--- src/rtl/uart_host_client.sv ---
// uart_host_client
//
// Host-side requester for a buffered UART's FIFO ports.
//   * RX path: pulls 11-bit words {overflow, parity, break, data[7:0]} out of
//     the UART read FIFO, keeps saturating per-flag error counters and offers
//     the byte plus flags on a valid/ready stream. Words carrying a parity or
//     overflow error are swallowed when DROP_BAD is set.
//   * TX path: accepts bytes from a valid/ready stream and pushes them into
//     the UART write FIFO.
// Both FIFO ports use a registered request that stays high until the
// single-cycle acknowledge is sampled. The RX and TX paths are independent.
//
// Ports
//   clk, rst                   clock, asynchronous active-low reset
//   uartEmpty                  read FIFO empty
//   uartReadReq/uartReadAck    read request / one-cycle acknowledge
//   uartDataOut[10:0]          word from read FIFO, valid with uartReadAck
//   uartFull                   write FIFO full
//   uartWriteReq/uartWriteAck  write request / one-cycle acknowledge
//   uartDataIn[10:0]           word to write FIFO ({3'b000, byte})
//   rxValid/rxReady            receive stream handshake
//   rxByte[7:0], rxFlags[2:0]  received byte and {overflow, parity, break}
//   txValid/txReady/txByte     transmit stream
//   clearCounters              synchronous clear of all error counters
//   parityErrors, overflows,
//   breaks                     saturating error counters
module uart_host_client #(
    parameter int ERR_COUNT_WIDTH = 16,
    parameter bit DROP_BAD        = 1'b1
) (
    input  logic                       clk,
    input  logic                       rst,
    input  logic                       uartEmpty,
    output logic                       uartReadReq,
    input  logic                       uartReadAck,
    input  logic [10:0]                uartDataOut,
    input  logic                       uartFull,
    output logic                       uartWriteReq,
    input  logic                       uartWriteAck,
    output logic [10:0]                uartDataIn,
    output logic                       rxValid,
    input  logic                       rxReady,
    output logic [7:0]                 rxByte,
    output logic [2:0]                 rxFlags,
    input  logic                       txValid,
    output logic                       txReady,
    input  logic [7:0]                 txByte,
    input  logic                       clearCounters,
    output logic [ERR_COUNT_WIDTH-1:0] parityErrors,
    output logic [ERR_COUNT_WIDTH-1:0] overflows,
    output logic [ERR_COUNT_WIDTH-1:0] breaks
);

    typedef enum logic [1:0] {R_IDLE, R_REQ, R_HOLD} rx_state_t;
    typedef enum logic [1:0] {T_IDLE, T_PEND, T_REQ} tx_state_t;

    rx_state_t  rx_state_reg;
    logic       rd_req_reg;
    logic       rx_valid_reg;
    logic [7:0] rx_byte_reg;
    logic [2:0] rx_flags_reg;

    tx_state_t  tx_state_reg;
    logic       wr_req_reg;
    logic       tx_ready_reg;
    logic [7:0] tx_byte_reg;

    // An acknowledge only counts while our request is outstanding; a stray
    // ack in any other state is ignored.
    logic rd_ack_taken;
    logic word_bad;

    assign rd_ack_taken = (rx_state_reg == R_REQ) && uartReadAck;
    assign word_bad     = uartDataOut[10] | uartDataOut[9];

    // ------------------------------------------------------------------
    // RX FSM
    // ------------------------------------------------------------------
    always_ff @(posedge clk or negedge rst) begin
        if (!rst) begin
            rx_state_reg <= R_IDLE;
            rd_req_reg   <= 1'b0;
            rx_valid_reg <= 1'b0;
            rx_byte_reg  <= 8'h00;
            rx_flags_reg <= 3'b000;
        end else begin
            case (rx_state_reg)
                R_IDLE: begin
                    if (!uartEmpty) begin
                        rd_req_reg   <= 1'b1;
                        rx_state_reg <= R_REQ;
                    end
                end
                R_REQ: begin
                    if (uartReadAck) begin
                        rd_req_reg <= 1'b0;
                        if (word_bad && DROP_BAD) begin
                            rx_state_reg <= R_IDLE;
                        end else begin
                            rx_valid_reg <= 1'b1;
                            rx_byte_reg  <= uartDataOut[7:0];
                            rx_flags_reg <= uartDataOut[10:8];
                            rx_state_reg <= R_HOLD;
                        end
                    end
                end
                R_HOLD: begin
                    if (rxReady) begin
                        rx_valid_reg <= 1'b0;
                        rx_state_reg <= R_IDLE;
                    end
                end
                default: begin
                    rd_req_reg   <= 1'b0;
                    rx_valid_reg <= 1'b0;
                    rx_state_reg <= R_IDLE;
                end
            endcase
        end
    end

    // ------------------------------------------------------------------
    // Error counters: index 0 = break (bit 8), 1 = parity (bit 9),
    // 2 = overflow (bit 10). Clear has priority over an increment.
    // ------------------------------------------------------------------
    genvar gi;
    generate
        for (gi = 0; gi < 3; gi++) begin : g_cnt
            logic [ERR_COUNT_WIDTH-1:0] cnt_reg;

            always_ff @(posedge clk or negedge rst) begin
                if (!rst) begin
                    cnt_reg <= '0;
                end else if (clearCounters) begin
                    cnt_reg <= '0;
                end else if (rd_ack_taken && uartDataOut[8+gi] && (cnt_reg != '1)) begin
                    cnt_reg <= cnt_reg + ERR_COUNT_WIDTH'(1);
                end
            end
        end
    endgenerate

    assign breaks       = g_cnt[0].cnt_reg;
    assign parityErrors = g_cnt[1].cnt_reg;
    assign overflows    = g_cnt[2].cnt_reg;

    // ------------------------------------------------------------------
    // TX FSM
    // ------------------------------------------------------------------
    always_ff @(posedge clk or negedge rst) begin
        if (!rst) begin
            tx_state_reg <= T_IDLE;
            wr_req_reg   <= 1'b0;
            tx_ready_reg <= 1'b1;
            tx_byte_reg  <= 8'h00;
        end else begin
            case (tx_state_reg)
                T_IDLE: begin
                    if (txValid) begin
                        tx_byte_reg  <= txByte;
                        tx_ready_reg <= 1'b0;
                        tx_state_reg <= T_PEND;
                    end
                end
                T_PEND: begin
                    if (!uartFull) begin
                        wr_req_reg   <= 1'b1;
                        tx_state_reg <= T_REQ;
                    end
                end
                T_REQ: begin
                    // uartFull is deliberately not looked at here: once the
                    // request is up it stays up until the ack.
                    if (uartWriteAck) begin
                        wr_req_reg   <= 1'b0;
                        tx_ready_reg <= 1'b1;
                        tx_state_reg <= T_IDLE;
                    end
                end
                default: begin
                    wr_req_reg   <= 1'b0;
                    tx_ready_reg <= 1'b1;
                    tx_state_reg <= T_IDLE;
                end
            endcase
        end
    end

    assign uartReadReq  = rd_req_reg;
    assign rxValid      = rx_valid_reg;
    assign rxByte       = rx_byte_reg;
    assign rxFlags      = rx_flags_reg;
    assign uartWriteReq = wr_req_reg;
    assign txReady      = tx_ready_reg;
    assign uartDataIn   = {3'b000, tx_byte_reg};

endmodule

--- config.mk ---
export PLATFORM = asap7
export DESIGN_NAME = uart_host_client
export DESIGN_NICKNAME = d
export VERILOG_FILES = /design/src/rtl/uart_host_client.sv
export SDC_FILE = /design/constraint.sdc
export NUM_CORES = 1
export LEC_CHECK = 0
export BUFFER_PORTS_ARGS = -buffer_cell BUFx2_ASAP7_75t_R
export CAP_MARGIN = 20
export CELL_PAD_IN_SITES_DETAIL_PLACEMENT = 0
export CELL_PAD_IN_SITES_GLOBAL_PLACEMENT = 2
export CORE_AREA = 3 3 17 17.2
export CORNER = BC
export CTS_CLUSTER_DIAMETER = 50
export CTS_CLUSTER_SIZE = 40
export DETAILED_ROUTE_END_ITERATION = 10
export DIE_AREA = 0 0 20 20.2
export GPL_ROUTABILITY_DRIVEN = 0
export PLACE_DENSITY_LB_ADDON = 0.1
export SLEW_MARGIN = 0
export SYNTH_ARGS = -nofsm -noshare
export SYNTH_HDL_FRONTEND = slang
export SYNTH_SLANG_ARGS = --single-unit
--- constraint.sdc ---
# times in ps, capacitances in fF
create_clock -name clk -period 320 [get_ports clk]
set_input_delay 16 -clock clk [delete_from_list [all_inputs] [get_ports clk]]
set_output_delay 16 -clock clk [all_outputs]
set_load 1 [all_outputs]
# [Word-level counts from Yosys, hierarchy flattened]
# Index checks and enable logic that the tools add are counted.
[classes] eq_ne=14 reduce_logical=20 add_sub_neg=3 muxes=28 bitwise=6
[op_table] cell="16-bit two-way mux" count=6
[op_table] cell="16-bit by 1-bit adder with 16-bit output (second input constant)" count=3
[op_table] cell="16-bit inequality test (second input constant)" count=3
[op_table] cell="3-bit AND reduction" count=6
[op_table] cell="2-bit two-way mux" count=7
[op_table] cell="2-bit inequality test (second input constant)" count=7
[op_table] cell="1-bit case mux with 3 select lines" count=4
[op_table] cell="2-bit case mux with 3 select lines" count=2
[op_table] cell="1-bit two-way mux" count=9
[op_table] cell="1-bit logical AND" count=7
[op_table] cell="2-bit nonzero test" count=3
[op_table] cell="1-bit NOT" count=5
[op_table] cell="2-bit by 1-bit == test with 1-bit output (second input constant)" count=2
[op_table] cell="2-bit == test (second input constant)" count=2
[op_table] cell="2-bit zero test" count=2
[op_table] cell="4-bit AND reduction" count=1
[op_table] cell="2-bit AND reduction" count=1
[op_table] cell="1-bit OR" count=1
[totals] register_bits=75 wordCells=83 out_inout_bits=74 input_bits=28

# [Logic depth before layout (Yosys ltp)]
# Gate-level depths: netlist of run 1.
[logic_depth] ltp_word=6 ltp_mapped=7 mapped_depth_nobuf=5

# [Least setup slack after synthesis of run 1]
# OpenSTA, ideal clock, no wires.
[synth_path] kind="reg2reg" startpoint="register g_cnt[1].cnt_reg[0] (netlist: parityErrors[0])" endpoint="register g_cnt[1].cnt_reg[15] (netlist: parityErrors[15])" arrival_time_ps=206.1 setup_ps=15.2 synth_period_minus_slack_ps=221.3 stages_incl_launch_ff=7 setup_slack_ps=98.7 path_buffers=1 cell_sequence="DFFASRHQNx1 -> OR4x1 -> OR4x2 -> OR4x1 -> BUFx6f -> OR3x2 -> AOI21x1"
[synth_between] elab_chain_len=3
[synth_lines] item="start: declaration" line_no="129" source="logic [ERR_COUNT_WIDTH-1:0] cnt_reg;"
[synth_lines] item="start signal: assignment" line_no="137" source="cnt_reg <= cnt_reg + ERR_COUNT_WIDTH'(1);"
[synth_lines] item="16-bit by 1-bit adder with 16-bit output / 16-bit inequality test (equally long branches)" line_no="137, 136"
[synth_lines] item="16-bit two-way mux / 1-bit logical AND (equally long branches)" line_no="136" source="end else if (rd_ack_taken && uartDataOut[8+gi] && (cnt_reg != '1)) begin"
[synth_lines] item="16-bit two-way mux / 2-bit nonzero test (equally long branches)"
# Parallel ways exist; a longest one is shown, timed or not. The select of a mux whose other input is x is not followed.
# A chain may end at the register's enable or synchronous reset.

# [Worst setup path in the final report of run 1]
# Same ends and word-level chain as after synthesis.

==> results of run 1 <==
per-layer routing:
metal	vias up	routed length [um]	GRT usage (%)
M1	1670	-	-
M2	2417	645	10.0
M3	200	608	7.36
M4	55	150	2.26
M5	0	84	1.94
M6	0	0	0
M7	-	0	0
synth_stat cells (3+ instances only):
cell type    instances
OR4x2                3
INVx1               85
DFFASRHQNx1         75
AND4x1               4
AOI21x1              9
AND2x2              16
OR2x2                4
NOR2x1              26
OAI21x1             20
OR3x1               16
AO21x1              26
OR5x1                6
BUFx2               14
AND3x1              17
XNOR2x2             13
NOR3x1               5
OA21x2               4
AND5x1               3
OA211x2              9
NAND2x1              5
OR4x1               21
AO32x1               3
path summary, 6_finish.rpt:
kind                       slack (ps)            start                to  depth (start not counted)
max                                79  parityErrors[0]  parityErrors[15]                          5
min                                -3              rst    tx_byte_reg[7]                          2
max reg2reg                        79  parityErrors[0]  parityErrors[15]                          5
min reg2reg                        41       rxFlags[2]        rxFlags[2]                          1
max in group asynchronous         224              rst   tx_state_reg[1]                          3
min in group clk                    2    clearCounters     overflows[15]                          3
layout make-up:
cell class / count / area (um^2)
Fill cell: 1022 / 117
Sequential cell: 75 / 28.4
Clock buffer: 16 / 2.00
Tap cell: 102 / 2.97
Timing Repair Buffer: 147 / 10.9
Tie cell: 78 / 3.41
Multi-Input combinational cell: 221 / 23.4
Inverter: 85 / 3.72
through the flow:
| step | power (uW) | hold slack [ps] | util, % | worst slack, ps | std cells |
|---|---|---|---|---|---|
| final | 894 | -3.37 | 39.0 | 78.7 | 724 |
| after detailed placement | 618 | 31.1 | 36.1 | 82.4 | 661 |
| after global placement | 616 | 31.1 | 36.1 | 85.4 | 661 |
| after floorplan | 533 | -9.79 | - | 98.7 | 478 |
| after CTS | 909 | 0.649 | 39.0 | 79.7 | 724 |
| after global routing | 936 | 0.518 | 39.0 | 73.4 | 724 |
timing repair:
item	CTS	global route
setup endpoints to repair	0	0
setup buffers	0	0
hold buffers	47	0
hold endpoints to repair	49	0
kinds of logic after synthesis:
logic type | count (synthesis) | share of synthesized area, %
AO/OA/AOI/OAI | 73 | 13.8
XOR/XNOR | 14 | 3.95
buffers and inverters | 104 | 9.23
flip-flops | 75 | 49.7
other | 2 | 0.153
AND/OR/NAND/NOR | 134 | 23.1
critical path: stages (launching register included):
cell and delay [ps]:
DFFASRHQNx1 59, OR4x1 36, OR4x2 40, OR4x1 48, OR3x2 32, AOI21x1 9
power breakdown:
part | leakage [uW] | internal [uW] | switching [uW]
Clock | 0.00161 | 152 | 122
Combinational | 0.0243 | 132 | 120
Sequential | 0.00786 | 318 | 51.5
Total | 0.0337 | 601 | 293
==> results.ini, run 1 <==
[run_status]
status = complete, but fails checks
violations = hold timing

[cells_and_area]
final_common_cell = BUFx2
mostFrequentLayoutCells = BUFx2, INVx1, DFFASRHQNx1, TIEHIx1
area_growth_syn_to_layout_pct = 30.8
final_nets = 645
fin_area_um2 = 74.8
num_antenna_cells = 0
layout-drive-gt1-share_pct = 35.5

[setup_path]
worst-path-max-fanout = 8
path_class = flip-flop to flip-flop
worst_ep_required_time_ps = 352
worstSetupEndpointType = flip-flop
critPathLaunchType = flip-flop
timing.critical_path.arrival_ps = 274

[route]
wire_per_inst_um = 2.06
vias = 4342
drt_pass1_iterations = 3
ant_nets = 0
drc = 0
drtIter0Drc = 69
vias_per_cell = 6.00
drt_wl_total_um = 1490

[sta]
hold_slack_ps = -3.37
rsz0062_at_grt = no
fmax_mhz = 4140
finalClockSkew_ps = 2.99
min_period_ps = 241
maxSlewViolCount = 0
setup_violations = 0
timing.slew.headroom_pct = 48.8
fin_setup_tns_ps = 0
worst_pin_slew_ps = 164
finalCritPeriodShare_pct = 75.4
hold_viol = 2

[global_route]
grt_pass1_wl_um = 2270
overflow = 0
grt_pass1_vias = 4004
grtUsageTotal_pct = 4.37
grt_max_degree = 42

[place]
hpwl_um = 1100
port_buffers = 98
placed_cell_area_um2 = 69.3

[clocking]
root_buffer = BUFx4
path_clk_slew_ps = 17
clock-sinks = 75
post_cts_resized = 0
cts_tree = done
cts-htree-levels = 3
clk_latency_ps = 47
cts_buffers = 9
cts.path.max_buffers = 2

[synthesis]
async_flop_share_pct = 100
netlist_top_cells_area = DFFASRHQNx1, INVx1, OAI21x1, AO21x1, NOR2x1
synth_area_per_cell_um2 = 0.142
syn_area_um2 = 57.2
ys.flop_type = DFFASRHQNx1
yosysSeqAreaShare_pct = 49.7
synth_seq_cells = 75
yosys.area.top_type_share_pct = 49.7
netlist_instances = 402
synth_area_leader_cell = DFFASRHQNx1
synthDistinctLibCells = 36
ys_warn_count = 1

[die]
die_h_um = 20.2
dieArea_um2 = 404
num_rows = 51
die_w_um = 20
ios = 102
start_util_pct = 29.8
coreArea_um2 = 192

[flow_run]
maxCapViolCount = 0

[power_and_ir_drop]
static-leakage-power_uw = 0.0337
ir_drop_uv = 2520
power.density_nw_per_um2 = 12000

[hold_path]
holdCritPathClass = primary input to async pin

No activity file was read; power rests on OpenSTA's default activity.
==> run 2, diff against run 1 <==
clock period = 224 ps   (was 320 ps; I/O delays follow)
==> run 2 against run 1 <==
  * The flow now finishes without violations
  * First-iteration DRC count rose by 81%
  * Clock-buffer cell count shrank 2
  * Utilization increased by 2.5 points
  * Wire length increased by 1.5%
  * Hold slack improved by 3.9 ps
  * Clock skew is 0.60 ps higher
==> results.ini, run 2 (synthesis results as in run 1) <==
[run_status]
status = finished, final reports clean

[place]
place_ws_ps = 12.9
port_buffers = 98
hpwl_um = 1160

[power_and_ir_drop]
p_switching_uw = 444
combinationalPowerShare_pct = 32.3
power.density_nw_per_um2 = 17100
static-leakage-power_uw = 0.0399
seqPwrFrac_pct = 38.1
p_clk_share_pct = 29.6
ir_drop_uv = 3820
intPower_uw = 916
switching_share_pct = 32.6

[sta]
hold_viol = 0
setup_violations = 0
fmax_mhz = 4650
maxSlewViolCount = 0
fin_setup_tns_ps = 0
timing.slew.headroom_pct = 62.0
worst_pin_slew_ps = 122
min_period_ps = 215
fin_ws_ps = 8.86
finalCritPeriodShare_pct = 96.0
rsz0062_at_grt = no
finalClockSkew_ps = 3.59

[setup_path]
path_class = flip-flop to flip-flop
critPathLaunchType = flip-flop
worst-path-max-fanout = 8
worstSetupEndpointType = flip-flop
r2r_start = parityErrors[2]
crit_start = parityErrors[2]
reg2regPathDepth = 5
worst_ep_required_time_ps = 257
timing.critical_path.arrival_ps = 248
r2r-end = parityErrors[11]
reg2reg_slack_ps = 9
setup.worst_path.end = parityErrors[11]

[die]
start_util_pct = 29.8
die_h_um = 20.2
num_rows = 51
coreArea_um2 = 192
dieArea_um2 = 404
die_w_um = 20
ios = 102

[clocking]
clk_latency_ps = 48
cts.path.max_buffers = 2
root_buffer = BUFx4
cts_tree = done
cts_buffers = 9
cts-htree-levels = 3
clock-sinks = 75
path_clk_slew_ps = 18
cts_setup_buffers = 0
post_cts_resized = 0
ctsHoldBuffers = 67

[global_route]
overflow = 0
grt_pass1_wl_um = 2370
grtUsageTotal_pct = 4.55
grt_max_degree = 30
grt_pass1_vias = 4261

[cells_and_area]
mostFrequentLayoutCells = BUFx2, INVx1, DFFASRHQNx1, TIEHIx1, BUFx3
final_nets = 702
final_common_cell = BUFx2
num_antenna_cells = 0
area_growth_syn_to_layout_pct = 39.1
layout-drive-gt1-share_pct = 40.9

[route]
ant_nets = 0
drt_wl_total_um = 1510
drtIter0Drc = 125
drt_pass1_iterations = 2
wire_per_inst_um = 1.94
vias = 4526
vias_per_cell = 5.80
drc = 0

[flow_run]
maxCapViolCount = 0

[hold_path]
holdCritPathClass = primary input to flip-flop
hp-start = clearCounters

[run 2: layout make-up]
cell class,count,area (um^2)
tie,78,3.41
clock inverter,2,0.160
clock buffer,14,1.91
tap,102,2.97
timing repair buffer,204,15.5
sequential,75,28.4
fill,1033,112
multi-input combinational,221,23.4
inverter,85,3.72
[run 2: how the worst min path moves through the flow]
stage	to	slack [ps]	cells after the start
after detailed placement	rxByte[6]	26	2
final	overflows[15]	0.6	4
after floorplan	txReady	-15	0
after global routing	rxFlags[0]	0.8	4
after CTS	rx_state_reg[0]	0.1	4
after global placement	rxByte[6]	26	2
[run 2: through the flow]
stage	instance area (um^2)	total power (uW)	util [%]	hold slack, ps	std cells
finish	79.5	1360	41.4	0.566	781
global route	79.5	1420	41.4	0.759	781
CTS	79.4	1380	41.4	0.118	780
detailed placement	72.5	892	37.8	26.4	697
global placement	72.5	889	37.8	26.3	697
floorplan	60.5	762	-	-14.6	478
[run 2: routing by layer]
| layer | vias to the layer above | GRT usage (%) | part of all wire [%] | wire length (um) |
|---|---|---|---|---|
| M2 | 2473 | 10.0 | 41 | 621 |
| M5 | 0 | 1.70 | 4.8 | 72 |
| M6 | 0 | 0 | 0 | 0 |
| M3 | 211 | 8.08 | 43 | 649 |
| M7 | - | 0 | 0 | 0 |
| M1 | 1784 | - | - | - |
| M4 | 58 | 2.58 | 11 | 168 |
[run 2: worst max-delay path: stages, from the launching register on]
cell and delay [ps]:
DFFASRHQNx1 44, OR4x1 33, OR4x2 34, OR4x1 46, OR3x1 31, AOI211x1 11
[run 2: power by group through the flow]
stage          logic [uW]  registers (uW)  clock network, uW
5_1_grt               470             524                429
3_3_place_gp          361             528                  0
2_1_floorplan         245             517                  0
3_5_place_dp          363             529                  0
4_1_cts               447             518                412
6_report              439             518                402
==> run 3, diff against run 2 <==
CORE_AREA = 1 1 15 15.2   (was 3 3 17 17.2)
DIE_AREA = 0 0 16 16.2   (was 0 0 20 20.2)
==> run 3 against run 2 <==
  * Sequential cell count is the same
  * Die area shrank 36%
  * Worst setup slack lost 1.2 ps
  * Maximum frequency shrank 0.58%
  * Sequential power is essentially flat
  * Sequential share of layout area grew 0.36 points
  * Combinational power shrank 1%
  * Clock skew shrank 0.62 ps
  * Utilization shrank 1.2 points
  * Clock power shrank 26%
  * Critical endpoint unchanged
==> results.ini, run 3 (synthesis results as in run 1) <==
[clocking]
cts.path.max_buffers = 2
cts_buffers = 9
cts-htree-levels = 3
clock-sinks = 75
root_buffer = BUFx4
clk_latency_ps = 47
path_clk_slew_ps = 17
cts_tree = done

[cells_and_area]
regArea_um2 = 28.4
final_common_cell = BUFx2
mostFrequentLayoutCells = BUFx2, INVx1, DFFASRHQNx1, TIEHIx1, BUFx3
final_nets = 700
multi_input_area_um2 = 23.4
layout-drive-gt1-share_pct = 40.5
nFillCells = 1093
num_antenna_cells = 0
area_growth_syn_to_layout_pct = 37.7

[setup_path]
path_class = flip-flop to flip-flop
worstSetupEndpointType = flip-flop
worst-path-max-fanout = 8
r2r-end = parityErrors[11]
crit_chain = OR4x1 > OR4x2 > OR4x1 > OR3x1 > AOI211x1
r2r_start = parityErrors[2]
reg2reg_slack_ps = 8
path_buf_inv = 0
critPathMostFrequentCell = OR4x1
setup.worst_path.end = parityErrors[11]
path_delay_family = simple AND/OR/NAND/NOR gates
timing.critical_path.arrival_ps = 249
critPathLaunchType = flip-flop
crit_start = parityErrors[2]
critical_path.max_stage_delay_ps = 46
slowest_stage = OR4x1
reg2regPathDepth = 5
cp.depth = 5
worst_ep_required_time_ps = 256

[sta]
finalClockSkew_ps = 2.97
hold_viol = 0
maxSlewViolCount = 0
worst_pin_slew_ps = 104
fmax_mhz = 4620
finalCritPeriodShare_pct = 96.6
fin_setup_tns_ps = 0
fin_ws_ps = 7.61
setup_violations = 0
hold_slack_ps = 2.19
min_period_ps = 216
timing.slew.headroom_pct = 67.6
rsz0062_at_grt = no

[run_status]
status = finished, final reports clean

[global_route]
grt_pass1_wl_um = 2170
overflow = 0
grt_max_degree = 41
grt_pass1_vias = 4456
grtUsageTotal_pct = 6.42

[die]
coreArea_um2 = 196
ios = 102
die_h_um = 16.2
num_rows = 52
die_w_um = 16
start_util_pct = 29.2
dieArea_um2 = 259

[place]
place_ws_ps = 11.3
hpwl_um = 966
port_buffers = 98

[route]
drt_pass1_iterations = 3
ant_nets = 0
drc = 0
wire_per_inst_um = 1.71
drt_wl_total_um = 1330
vias_per_cell = 5.84
vias = 4542
drtIter0Drc = 121

[power_and_ir_drop]
combinationalPowerShare_pct = 34.7
power.density_nw_per_um2 = 15800
seqPwrFrac_pct = 41.5
static-leakage-power_uw = 0.0390
p_switching_uw = 420
p_clk_share_pct = 23.8
ir_drop_uv = 3600
intPower_uw = 827
switching_share_pct = 33.7

[hold_path]
holdCritPathClass = primary input to flip-flop

[flow_run]
maxCapViolCount = 0

==> run 3: changes by cell type in the layout (fill, tap and decap cells not counted), sizes merged <==
cell | before | now
INV | 87 | 85
BUF | 218 | 215
==> run 3: worst min-delay path by stage <==
stage | to | cells past startpoint | from | slack, ps
2_1_floorplan | txReady | 0 | rst | -15
3_3_place_gp | tx_byte_reg[6] | 1 | rst | 16
3_5_place_dp | tx_byte_reg[6] | 1 | rst | 16
4_1_cts | rx_state_reg[0] | 4 | uartEmpty | 0.1
5_1_grt | rx_state_reg[0] | 4 | uartEmpty | 0.04
6_report | rx_state_reg[0] | 4 | uartEmpty | 2
==> run 3: area by class of cell <==
| type | count | share of cell area, % |
|---|---|---|
| sequential | 75 | 36.1 |
| multi-input combinational | 221 | 29.7 |
| timing repair buffer | 202 | 19.6 |
| inverter | 85 | 4.72 |
| tie | 78 | 4.33 |
| tap | 104 | 3.85 |
| clock buffer | 13 | 1.67 |
==> run 3: power by group through the flow <==
stage | Sequential [uW] | Combinational, uW | Clock [uW]
floorplan | 517 | 245 | 0
global placement | 527 | 356 | 0
detailed placement | 527 | 357 | 0
CTS | 518 | 437 | 307
global route | 524 | 460 | 321
finish | 517 | 433 | 297
==> run 3: tightest hold or removal path, delay by kind of cell <==
family                 cells  cell delay, ps
AOI/OAI and AO/OA          1              23
buffers and inverters      2              22
and+or+nand+nor            1               5
==> run 3: timing repair <==
action | in CTS | in global routing
endpoints found under the hold margin | 107 | 0
gates resized for setup | 0 | 0
hold buffers | 66 | 0
setup buffers | 0 | 0
==> run 3: layer usage <==
metal | track usage (%) | wire length, um | vias to the layer above
M2 | 15.2 | 592 | 2499
M3 | 12.4 | 605 | 211
M5 | 2.28 | 49 | 0
M4 | 1.57 | 80 | 55
M7 | 0 | 0 | -
M6 | 0 | 0 | 0
M1 | - | - | 1777
==> run 3: stage by stage <==
stage	cell area (um^2)	instances	total power, uW	util [%]
after detailed placement	72.6	699	884	37.1
after global routing	78.7	778	1300	40.2
after global placement	72.6	699	883	37.1
after CTS	78.7	778	1260	40.2
after floorplan	60.5	478	762	-
final	78.7	778	1250	40.2
